### src/rtl/flt_pkg.sv
// Shared constants and types for the integer/half-float conversion blocks.
// Used by the int2flt_seq datapath and the rounding helper.
package flt_pkg;

    localparam int INT_W = 16;
    localparam int EXP_W = 5;
    localparam int MAN_W = 10;
    localparam int BIAS  = 15;

    // Exponent of an operand whose magnitude has its top bit set
    localparam logic [EXP_W-1:0] EXP_TOP = EXP_W'(BIAS + INT_W - 1);

    typedef struct packed {
        logic             sign;
        logic [EXP_W-1:0] exp;
        logic [MAN_W-1:0] mant;
    } half_t;

    typedef enum logic [1:0] {
        IDLE,
        NORM,
        ROUND,
        DONE
    } i2f_state_t;

endpackage

### src/rtl/flt_round_rne.sv
// Round a normalized 16-bit magnitude to a half-precision {exp, mant}.
// Round to nearest, ties to even; a mantissa carry ripples into exp.
module flt_round_rne
    import flt_pkg::*;
(
    input  logic [INT_W-1:0] mag,
    input  logic [EXP_W-1:0] exp_in,
    output logic [EXP_W-1:0] exp_out,
    output logic [MAN_W-1:0] mant_out
);

    localparam int G = INT_W - 2 - MAN_W;

    logic                   g;
    logic                   s;
    logic                   up;
    logic [EXP_W+MAN_W-1:0] sum;

    assign g  = mag[G];
    assign s  = |mag[G-1:0];
    // only a normalized operand is ever rounded
    assign up = mag[INT_W-1] & g & (s | mag[G+1]);

    assign sum = {exp_in, mag[INT_W-2:G+1]}
               + {{(EXP_W+MAN_W-1){1'b0}}, up};

    assign exp_out  = sum[EXP_W+MAN_W-1:MAN_W];
    assign mant_out = sum[MAN_W-1:0];

endmodule

### src/rtl/int2flt_seq.sv
// Sequential 16-bit two's-complement integer to half-float converter.
// Normalizes one bit per cycle, then rounds to nearest even.
module int2flt_seq
    import flt_pkg::*;
(
    input  logic             clk,
    input  logic             reset_n,
    input  logic             start,
    input  logic [INT_W-1:0] int_in,
    output logic             busy,
    output logic             done,
    output logic [INT_W-1:0] flt_out
);

    i2f_state_t       state;
    logic             sign;
    logic [INT_W-1:0] mag;
    logic [EXP_W-1:0] exp;
    logic [EXP_W-1:0] r_exp;
    logic [MAN_W-1:0] r_mant;

    flt_round_rne u_round (
        .mag      (mag),
        .exp_in   (exp),
        .exp_out  (r_exp),
        .mant_out (r_mant)
    );

    always_ff @(posedge clk or negedge reset_n) begin
        if (!reset_n) begin
            state   <= IDLE;
            busy    <= 1'b0;
            done    <= 1'b0;
            flt_out <= '0;
            sign    <= 1'b0;
            mag     <= '0;
            exp     <= '0;
        end else begin
            done <= 1'b0;
            unique case (state)
                IDLE: begin
                    if (start) begin
                        sign  <= int_in[INT_W-1];
                        // -32768 negates to itself, read as unsigned 0x8000
                        mag   <= int_in[INT_W-1] ? -int_in : int_in;
                        exp   <= EXP_TOP;
                        busy  <= 1'b1;
                        state <= NORM;
                    end
                end
                NORM: begin
                    if (mag == '0) begin
                        flt_out <= '0;
                        busy    <= 1'b0;
                        state   <= DONE;
                    end else if (mag[INT_W-1]) begin
                        state <= ROUND;
                    end else begin
                        mag <= mag << 1;
                        exp <= exp - EXP_W'(1);
                    end
                end
                ROUND: begin
                    flt_out <= {sign, r_exp, r_mant};
                    busy    <= 1'b0;
                    state   <= DONE;
                end
                DONE: begin
                    done  <= 1'b1;
                    state <= IDLE;
                end
            endcase
        end
    end

endmodule

### config.mk
export PLATFORM = ihp-sg13g2
export DESIGN_NAME = int2flt_seq
export DESIGN_NICKNAME = d
export VERILOG_FILES = /design/src/rtl/flt_pkg.sv /design/src/rtl/flt_round_rne.sv /design/src/rtl/int2flt_seq.sv
export SDC_FILE = /design/constraint.sdc
export NUM_CORES = 1
export LEC_CHECK = 0
export ABC_CLOCK_PERIOD_IN_PS = 1500
export BUFFER_PORTS_ARGS = -buffer_cell sg13g2_buf_2
export CAP_MARGIN = 10
export CORE_ASPECT_RATIO = 0.75
export CORE_MARGIN = 20
export CORE_UTILIZATION = 35
export DETAILED_ROUTE_END_ITERATION = 12
export RECOVER_POWER = 25
export REMOVE_ABC_BUFFERS = 1
export SYNTH_ARGS = -nofsm -noshare
export SYNTH_HDL_FRONTEND = slang
export SYNTH_HIERARCHICAL = 1
export SYNTH_SLANG_ARGS = --single-unit
### constraint.sdc
create_clock -name clk -period 1.5 [get_ports clk]
set_input_delay 0 -clock clk [delete_from_list [all_inputs] [get_ports clk]]
set_output_delay 0 -clock clk [all_outputs]
set_load 0.03 [all_outputs]
==> impl_metrics.tcl, run 1 <==
set metrics [dict create \
    end_kind "flip-flop" \
    slew-limit-headroom_pct 84.6 \
    cts_tree "built" \
    clkSinkCount 42 \
    status "finished clean" \
    rows 24 \
    dp_hpwl_um 7400 \
    drv_cap 0 \
    fillers 735 \
    placed_cells 329 \
    grt_use_metal4_pct 0 \
    drcViolationCount 0 \
    ys_seq_area_share_pct 46.7 \
    max_freq_ghz 0.710 \
    ant_nets 0 \
    p_switching_mw 1.61 \
    nets 362 \
    final_cells 347 \
    report.final.slew_viol_count 0 \
    tapCellCount 0 \
    period_minus_slack_ps 1410 \
    num_vias 2168 \
    worstPathMaxFanout 8 \
    holdPathStages 3 \
    htreeDepth 3 \
    first_pass_iters 5 \
    p_sw_share_pct 34.6 \
    postLayoutSetupSlackWorst_ps 90.6 \
    grt-busiest-layer "Metal2" \
    p_int_mw 3.04 \
    grt_pass1_wl_um 14800 \
    grt-ovfl-total 0 \
    rsz0062_at_grt "no" \
    die_area_um2 23200 \
    power_frac_comb_pct 35.2 \
    numPortBuffers 36 \
    worst_ep_arrival_time_ps 1500 \
    worstHoldStart "int_in[11]" \
    p_seq_share_pct 54.2 \
    wl_per_cell_um 27.1 \
    wl_um 9390 \
    fp.dieW_um 170 \
    p_clk_share_pct 10.6 \
    leakage_nw 438 \
    yosysWarnings 4 \
    postCtsSetupRepairBufs 0 \
    gp_congestion 0.492 \
    cts.root.buffer_cell "buf_4" \
    layout-drive-gt1-share_pct 11.5 \
    r2r_start "mag[13]" \
    worstHoldEndpoint "mag[11]" \
    avgSynthCellArea_um2 16.2 \
    post-route-period-util_pct 94.0 \
    place_area_um2 4850 \
    multiInputGateArea_um2 2050 \
    cts_buffers 9 \
    antenna_found_initial 0 \
    die_y_um 137 \
    grt_pass1_vias 2331 \
    dr.first_iter.drc_count 71 \
    avgViaCountPerCell 6.25 \
    power_density_nw_per_um2 924 \
    area_growth_pct 14.3 \
    start_kind "flip-flop" \
    worst_pin_slew_ps 387 \
    synth-seq-cells 42 \
    use_metal2_pct 12.6 \
    synth_cell_types 30 \
    hp-class "in -> reg" \
    insertion_delay_ps 230 \
    regArea_um2 2060 \
    drv_fanout 0 \
    ir_worst_vdd_uv 7500 \
    final_area_um2 5030 \
    synthCells 272 \
    coreArea_um2 11700 \
    io_pins 37 \
    hold_viol 0 \
    cp.required_ps 1600 \
    path_clk_slew_ps 50 \
    fin_skew_ps 8.02 \
    grt_max_degree 9 \
    setup_viol 0 \
    timing.rr.end "mag[7]" \
    syn_area_um2 4400 \
    place_ws_ps 132 \
    ctsLongestPathBuffers 2 \
    grt_use_total_pct 5.59 \
    finish.utilization_pct 43.0 \
    r2r_setup_slack_ps 90 \
    start_util_pct 37.6 \
    path_class "reg -> reg" \
    antennaDiodeCount 0 \
    reg2reg_depth 6 \
    metal3_usage_pct 10.0 \
]
==> metrics by stage <==
step / setup TNS (ps) / hold slack [ps] / power [mW]
3_5_place_dp: 0 / 176 / 4.21
2_1_floorplan: -4.10 / 97.0 / 3.52
5_1_grt: 0 / 15.7 / 4.93
3_3_place_gp: 0 / 172 / 4.19
4_1_cts: 0 / 11.0 / 4.72
6_report: 0 / 19.5 / 4.65
==> kinds of logic (layout without fill, tap and decap cells) <==
group / count (synthesis) / after routing / synth area share [%]
AND/OR/NAND/NOR: 81 / 81 / 19.2
flip-flops: 42 / 42 / 46.7
AO/OA/AOI/OAI: 77 / 77 / 17.5
buffers and inverters: 43 / 118 / 6.72
XOR/XNOR: 26 / 26 / 8.57
multiplexers: 3 / 3 / 1.24
==> synth_stat cells <==
master	count	area (um^2)
dfrbpq_1	42	2060
a22oi_1	32	347
inv_1	30	163
o21ai_1	28	254
xor2_1	17	247
a21oi_1	13	118
nand2_1	13	94.3
nor3_1	9	81.6
xnor2_1	9	131
nor2_1	8	58.1
nor4_2	7	152
and2_1	6	54.4
buf_1	6	43.5
nand4_1	6	65.3
nor4_1	6	65.3
nor2b_1	5	45.4
or2_1	5	45.4
buf_2	4	36.3
nand2b_1	4	36.3
nand3_1	4	36.3
a21o_1	3	38.1
mux2_1	3	54.4
or4_1	3	43.5
buf_4	2	29.0
or3_1	2	25.4
a21oi_2	1	14.5
and4_1	1	14.5
buf_8	1	23.6
nand2_2	1	10.9
nor3_2	1	16.3
==> registers in the layout (all words and copies together), names as in the netlist <==
name	flops
state	2
done	1
mag	16
sign	1
flt_out	16
busy	1
exp	5
==> worst max path at each step <==
stage	start	to	slack, ps
3_3_place_gp	mag[13]	flt_out[9]	170
3_5_place_dp	mag[15]	mag[1]	130
5_1_grt	mag[8]	mag[7]	7
6_report	mag[13]	mag[7]	90
4_1_cts	mag[15]	state[1]	120
2_1_floorplan	state[1]	mag[10]	-0.8
==> per-layer routing <==
metal | share of wire, % | routed length [um]
Metal3 | 48 | 4530
Metal4 | 1.5 | 145
Metal5 | 0 | 0
Metal2 | 50 | 4710
==> critical path, stage by stage (launching register included) <==
cell      delay [ps]
dfrbpq_1         250
nor4_2           200
nand4_1          340
a21oi_2          140
buf_1            190
a22oi_1          110
o21ai_1           50
==> final cells by class <==
| class | count | share of cell area, % |
|---|---|---|
| inverter | 30 | 3.24 |
| timing repair buffer | 73 | 11.9 |
| sequential | 42 | 40.9 |
| multi-input combinational | 187 | 40.7 |
| clock inverter | 6 | 0.649 |
| clock buffer | 9 | 2.59 |
==> power groups by stage <==
stage | Clock (mW) | Combinational, mW | Sequential, mW
after CTS | 0.508 | 1.69 | 2.53
after global routing | 0.544 | 1.82 | 2.57
final | 0.495 | 1.64 | 2.52
after global placement | 0 | 1.67 | 2.52
after floorplan | 0 | 0.834 | 2.68
after detailed placement | 0 | 1.67 | 2.54
==> placed cells by master (no fill, tap or decap), types with 4 or more instances in the layout <==
cell,n
buf_4,10
buf_2,20
nand3_1,4
buf_1,49
xor2_1,17
nand2b_1,4
nor4_1,6
nor3_1,9
nand2_1,13
or2_1,5
and2_1,6
o21ai_1,28
nor2_1,8
nand4_1,6
dfrbpq_1,42
xnor2_1,9
a21oi_1,13
nor4_2,7
nor2b_1,5
inv_1,36
a22oi_1,32
==> repair_timing <==
item | in CTS | in global routing
resized for setup | 0 | 0
hold buffers | 3 | 0
endpoints found under the hold margin | 4 | 0
No activity file was read; power rests on OpenSTA's default activity.
==> inputs of run 2 (changes only) <==
--- a/config.mk
+++ b/config.mk
@@ -5,7 +5,7 @@
 export SDC_FILE = /design/constraint.sdc
 export NUM_CORES = 1
 export LEC_CHECK = 0
-export ABC_CLOCK_PERIOD_IN_PS = 1500
+export ABC_CLOCK_PERIOD_IN_PS = 1800
 export BUFFER_PORTS_ARGS = -buffer_cell sg13g2_buf_2
 export CAP_MARGIN = 10
 export CORE_ASPECT_RATIO = 0.75
==> constraint.sdc (replaced) <==
create_clock -name clk -period 1.8 [get_ports clk]
set_input_delay 0 -clock clk [delete_from_list [all_inputs] [get_ports clk]]
set_output_delay 0 -clock clk [all_outputs]
set_load 0.03 [all_outputs]
==> run 2 against run 1 <==
Fmax decreased by 5.3%. Design area decreased by 0.36%. Final cell count decreased by 2.3%. Non-clock buffer count decreased by 8. Sequential cell count unchanged. Sequential share of layout area increased by 0.15 points. Combinational power decreased by 20%. Critical path type unchanged. Sequential power decreased by 15%. Worst hold slack about the same. Via count increased by 1.7%. Largest power group unchanged. Register-to-register slack improved by 220 ps. Clock power decreased by 17%.
==> impl_metrics.tcl, run 2 (synthesis gave the netlist of run 1 again) <==
set metrics [dict create \
    drcViolationCount 0 \
    fp.dieW_um 170 \
    numPortBuffers 36 \
    place_area_um2 4770 \
    io_pins 37 \
    worstPathMaxFanout 8 \
    holdPathStages 3 \
    cts_buffers 9 \
    ant_nets 0 \
    postCtsSetupRepairBufs 0 \
    hold_viol 0 \
    max_freq_ghz 0.672 \
    worst_pin_slew_ps 487 \
    clkSinkCount 42 \
    start_kind "flip-flop" \
    whs_ps 19.1 \
    dp_hpwl_um 7370 \
    period_minus_slack_ps 1490 \
    regArea_um2 2060 \
    die_y_um 137 \
    worstHoldStart "int_in[11]" \
    cts_tree "built" \
    cp.required_ps 1920 \
    rows 24 \
    cts_resized 0 \
    reg2reg_depth 6 \
    leakage_nw 438 \
    avgViaCountPerCell 6.50 \
    htreeDepth 3 \
    power_density_nw_per_um2 771 \
    ir_worst_vdd_uv 13100 \
    report.final.slew_viol_count 0 \
    worst_ep_arrival_time_ps 1600 \
    grt_max_degree 9 \
    status "finished clean" \
    grt-ovfl-total 0 \
    grt_pass1_vias 2320 \
    dr.first_iter.drc_count 118 \
    nets 354 \
    drv_fanout 0 \
    worstHoldEndpoint "mag[11]" \
    wl_um 9360 \
    wl_per_cell_um 27.6 \
    tapCellCount 0 \
    layout_commonest_cell "dfrbpq_1" \
    path_class "reg -> reg" \
    layout-drive-gt1-share_pct 16.2 \
    fillers 747 \
    r2r_setup_slack_ps 310 \
    tns_ps 0 \
    timing.rr.end "flt_out[7]" \
    antenna_found_initial 0 \
    multiInputGateArea_um2 2050 \
    area_growth_pct 13.9 \
    slew-limit-headroom_pct 80.6 \
    gp_congestion 0.493 \
    grt_pass1_wl_um 15000 \
    grt_use_total_pct 5.68 \
    cts.root.buffer_cell "buf_4" \
    final_area_um2 5020 \
    start_util_pct 37.6 \
    top_regs "flt_out x16, mag x16, exp x5" \
    finalPower_mw 3.87 \
    mostFrequentLayoutCells "dfrbpq_1 (42), inv_1 (36), buf_2 (36), a22oi_1 (32), o21ai_1 (28)" \
    ctsLongestPathBuffers 2 \
    end_kind "flip-flop" \
    path_clk_slew_ps 50 \
    first_pass_iters 4 \
    coreArea_um2 11700 \
    antennaDiodeCount 0 \
    drv_cap 0 \
    rsz0062_at_grt "no" \
    die_area_um2 23200 \
    post-route-period-util_pct 82.6 \
    fin_skew_ps 5.14 \
    insertion_delay_ps 230 \
    hp-class "in -> reg" \
    num_vias 2205 \
    finish.utilization_pct 42.8 \
    r2r_start "mag[15]" \
    setup_viol 0 \
]
-- run 2: cell types whose count changed in the layout (fill, tap and decap cells not counted) --
| cell | change |
|---|---|
| buf_4 | -1 |
| buf_2 | +16 |
| buf_1 | -25 |
| dlygate4sd3_1 | +2 |
-- run 2: per-stage QoR --
| step | setup slack, ps | cells |
|---|---|---|
| detailed placement | 350 | 319 |
| floorplan | 299 | 259 |
| finish | 312 | 339 |
| global placement | 381 | 319 |
| global route | 214 | 339 |
| CTS | 320 | 339 |
-- run 2: layout make-up --
cell class	instances	share of cell area [%]
clock inverter	6	0.651
clock buffer	9	2.60
multi-input combinational	187	40.9
timing repair buffer	65	11.6
sequential	42	41.0
inverter	30	3.25
-- run 2: worst max path at each step --
stage                             to  cells past startpoint      from
after floorplan              mag[10]                      5  state[1]
after global placement    flt_out[9]                      6  state[0]
after detailed placement  flt_out[7]                      6   mag[15]
after CTS                 flt_out[7]                      6   mag[15]
after global routing      flt_out[7]                      6   mag[15]
final                     flt_out[7]                      6   mag[15]
-- run 2: report_power, final --
part	internal, mW	switching (mW)
sequential	1.84	0.312
clock	0.194	0.219
combinational	0.511	0.799
total	2.54	1.33
-- run 2: routing by layer --
layer	share of wire, %	wire (um)	global-route usage [%]
Metal2	48	4500	12.8
Metal5	0	0	0
Metal4	3.2	304	0
Metal3	49	4560	10.1
-- run 2: worst max-delay path, cell delays in order (launching register included) --
cell and delay, ps:
dfrbpq_1 270, nand4_1 460, buf_1 210, nor3_1 160, xor2_1 150, a22oi_1 90
inv_1 40
-- run 2: what timing repair did --
item | 4_1_cts | 5_1_grt
setup endpoints to repair | 0 | 0
hold endpoints to repair | 6 | 0
hold buffers | 5 | 0
==> inputs of run 3 (changes only) <==
--- a/config.mk
+++ b/config.mk
@@ -5,7 +5,8 @@
 export SDC_FILE = /design/constraint.sdc
 export NUM_CORES = 1
 export LEC_CHECK = 0
-export ABC_CLOCK_PERIOD_IN_PS = 1800
+export ABC_AREA = 1
+export ABC_CLOCK_PERIOD_IN_PS = 1400
 export BUFFER_PORTS_ARGS = -buffer_cell sg13g2_buf_2
 export CAP_MARGIN = 10
 export CORE_ASPECT_RATIO = 0.75
==> constraint.sdc (replaced) <==
create_clock -name clk -period 1.4 [get_ports clk]
set_input_delay 0 -clock clk [delete_from_list [all_inputs] [get_ports clk]]
set_output_delay 0 -clock clk [all_outputs]
set_load 0.03 [all_outputs]
==> run 3 against run 2 <==
The flow now finishes with violations (setup timing). Routed wire length is 7.5% lower. Largest cell class unchanged. Design area is 4.0% higher. Sequential power increased by 25%. Synthesized cell count rose by 14%. Clock skew up 4.7 ps. Total power is 34% higher. Critical path type unchanged. Fmax up 0.44%. Global-route usage shrank 0.29 points.
==> impl_metrics.tcl, run 3 <==
set metrics [dict create \
    status "complete, but fails checks" \
    violations "setup timing" \
    die_y_um 136 \
    yosysMostFrequentCell "inv_1" \
    wl_metal4_um 94 \
    synth-simple-area-share_pct 23.0 \
    die_area_um2 23000 \
    cts.root.buffer_cell "buf_4" \
    synth_common_cells "inv_1 (60), dfrbpq_1 (42), o21ai_1 (37)" \
    mostFrequentLayoutCells "inv_1 (65), buf_1 (54), dfrbpq_1 (40), o21ai_1 (37), nand2_1 (33)" \
    final_cells 408 \
    ys.flop_type "dfrbpq_1" \
    muxShareOfSynthArea_pct 0.418 \
    dp_hpwl_um 6970 \
    ant_nets 0 \
    numPortBuffers 36 \
    layout-drive-gt1-share_pct 13.5 \
    insertion_delay_ps 230 \
    drv_fanout 0 \
    place_ws_ps -38.0 \
    coreArea_um2 11600 \
    slew-limit-headroom_pct 89.8 \
    finish.utilization_pct 44.9 \
    grt_pass1_wl_um 14200 \
    tns_ps -184 \
    yosysWarnings 4 \
    worst_pin_slew_ps 255 \
    hold_viol 0 \
    clkSinkCount 42 \
    cp.required_ps 1510 \
    wl_per_cell_um 21.2 \
    synth_top_area_share_pct 47.4 \
    tapCellCount 0 \
    num_vias 2304 \
    rows 24 \
    start_util_pct 37.4 \
    grt_max_degree 9 \
    cts_buffers 9 \
    area_growth_pct 20.0 \
    io_pins 37 \
    synthTopCellsByArea "dfrbpq_1 (47%), o21ai_1 (7.7%), inv_1 (7.5%), a21oi_1 (5.6%), nand2_1 (5.5%)" \
    final_area_um2 5220 \
    drcViolationCount 0 \
    cts_tree "built" \
    synthCells 310 \
    synth-seq-cells 42 \
    post-route-period-util_pct 106 \
    avgViaCountPerCell 5.65 \
    drt-metal2-wl_um 4160 \
    synth_top_area_cell "dfrbpq_1" \
    holdPathStages 4 \
    hp-class "in -> reg" \
    whs_ps 38.1 \
    period_minus_slack_ps 1480 \
    synth_cell_types 28 \
    syn_area_um2 4350 \
    antenna_found_initial 0 \
    power_density_nw_per_um2 997 \
    ctsLongestPathBuffers 2 \
    synth_comb_area_leader "simple AND/OR/NAND/NOR gates" \
    fin_skew_ps 9.87 \
    layout_commonest_cell "inv_1" \
    end_kind "flip-flop" \
    synth_compound_area_share_pct 17.2 \
    synth_xor_area_share_pct 2.67 \
    rsz0062_at_grt "yes" \
    antennaDiodeCount 0 \
    worst_ep_arrival_time_ps 1600 \
    wl_um 8660 \
    path_class "reg -> reg" \
    leakage_nw 421 \
    nets 423 \
    reg2reg_depth 11 \
    top_regs "flt_out x16, mag x16, exp x5" \
    gp_congestion 0.496 \
    drv_cap 0 \
    dr.first_iter.drc_count 110 \
    ys_seq_area_share_pct 47.4 \
    postLayoutSetupSlackWorst_ps -81.2 \
    wl_metal3_um 4410 \
    first_pass_iters 4 \
    grt-ovfl-total 0 \
    ir_worst_vdd_uv 17400 \
    grt_pass1_vias 2494 \
    avgSynthCellArea_um2 14.0 \
    fillers 735 \
    htreeDepth 3 \
    max_freq_ghz 0.675 \
    start_kind "flip-flop" \
    place_area_um2 4920 \
    setup_viol 4 \
    fp.dieW_um 169 \
    finalPower_mw 5.20 \
    report.final.slew_viol_count 0 \
    path_clk_slew_ps 50 \
    grt_use_total_pct 5.38 \
    worstPathMaxFanout 5 \
    placed_cells 380 \
]
run 3: cell types whose count changed after synthesis, sizes merged, moves of 8 or more:
cell    previous run  this run
nor2               8        19
inv               30        61
nand3              4        20
a22oi             32        13
nor4              13         4
xor2              17         4
nand3b             0         8
a21oi             14        27
nand2             14        34
o21ai             28        37
run 3: power by group:
| group | total, mW | internal (mW) | switching (mW) |
|---|---|---|---|
| combinational | 2.00 | 0.747 | 1.25 |
| clock | 0.526 | 0.249 | 0.277 |
| sequential | 2.68 | 2.43 | 0.249 |
run 3: per-layer routing:
metal   track usage, %  part of all wire, %
Metal5               0                    0
Metal2            12.1                   48
Metal3            9.71                   51
Metal4               0                  1.1
run 3: critical path: stages, from the launching register on:
cell	delay [ps]
dfrbpq_1	200
nand2_2	60
nor3_2	100
nand4_1	180
nor3_2	120
nand4_1	180
nor3_2	200
nand3_1	140
nand2_1	60
nand2_1	50
nand2_1	40
o21ai_1	40
run 3: final timing paths:
check / from / end / slack (ps)
max: mag[15] / flt_out[14] / -80
min: int_in[8] / mag[8] / 40
max reg2reg: mag[15] / flt_out[14] / -80
min reg2reg: sign / flt_out[15] / 290
max in group asynchronous: reset_n / mag[2] / 500
min in group asynchronous: reset_n / flt_out[6] / 350
run 3: what timing repair did:
item	in CTS	in global routing
endpoints found under the hold margin	6	0
hold buffers	4	0
endpoints found under the setup margin	11	25
pin swaps	1	3
gates resized for setup	2	4
setup buffers	13	3
run 3: logic make-up (layout without fill, tap and decap cells):
family | count (synthesis) | count (layout)
buf+inv | 70 | 168
compound gates | 79 | 79
flops | 42 | 42
xor+xnor | 8 | 8
simple gates | 110 | 110
mux | 1 | 1
run 3: area by class of cell:
cell class              count  area (um^2)  share of cell area [%]
multi-input cells         198         1880                    36.0
inverters                  61          336                    6.43
repair buffers             92          777                    14.9
flip-flops and latches     42         2060                    39.5
clock buffers               9          131                    2.50
clock inverters             6         32.7                   0.626
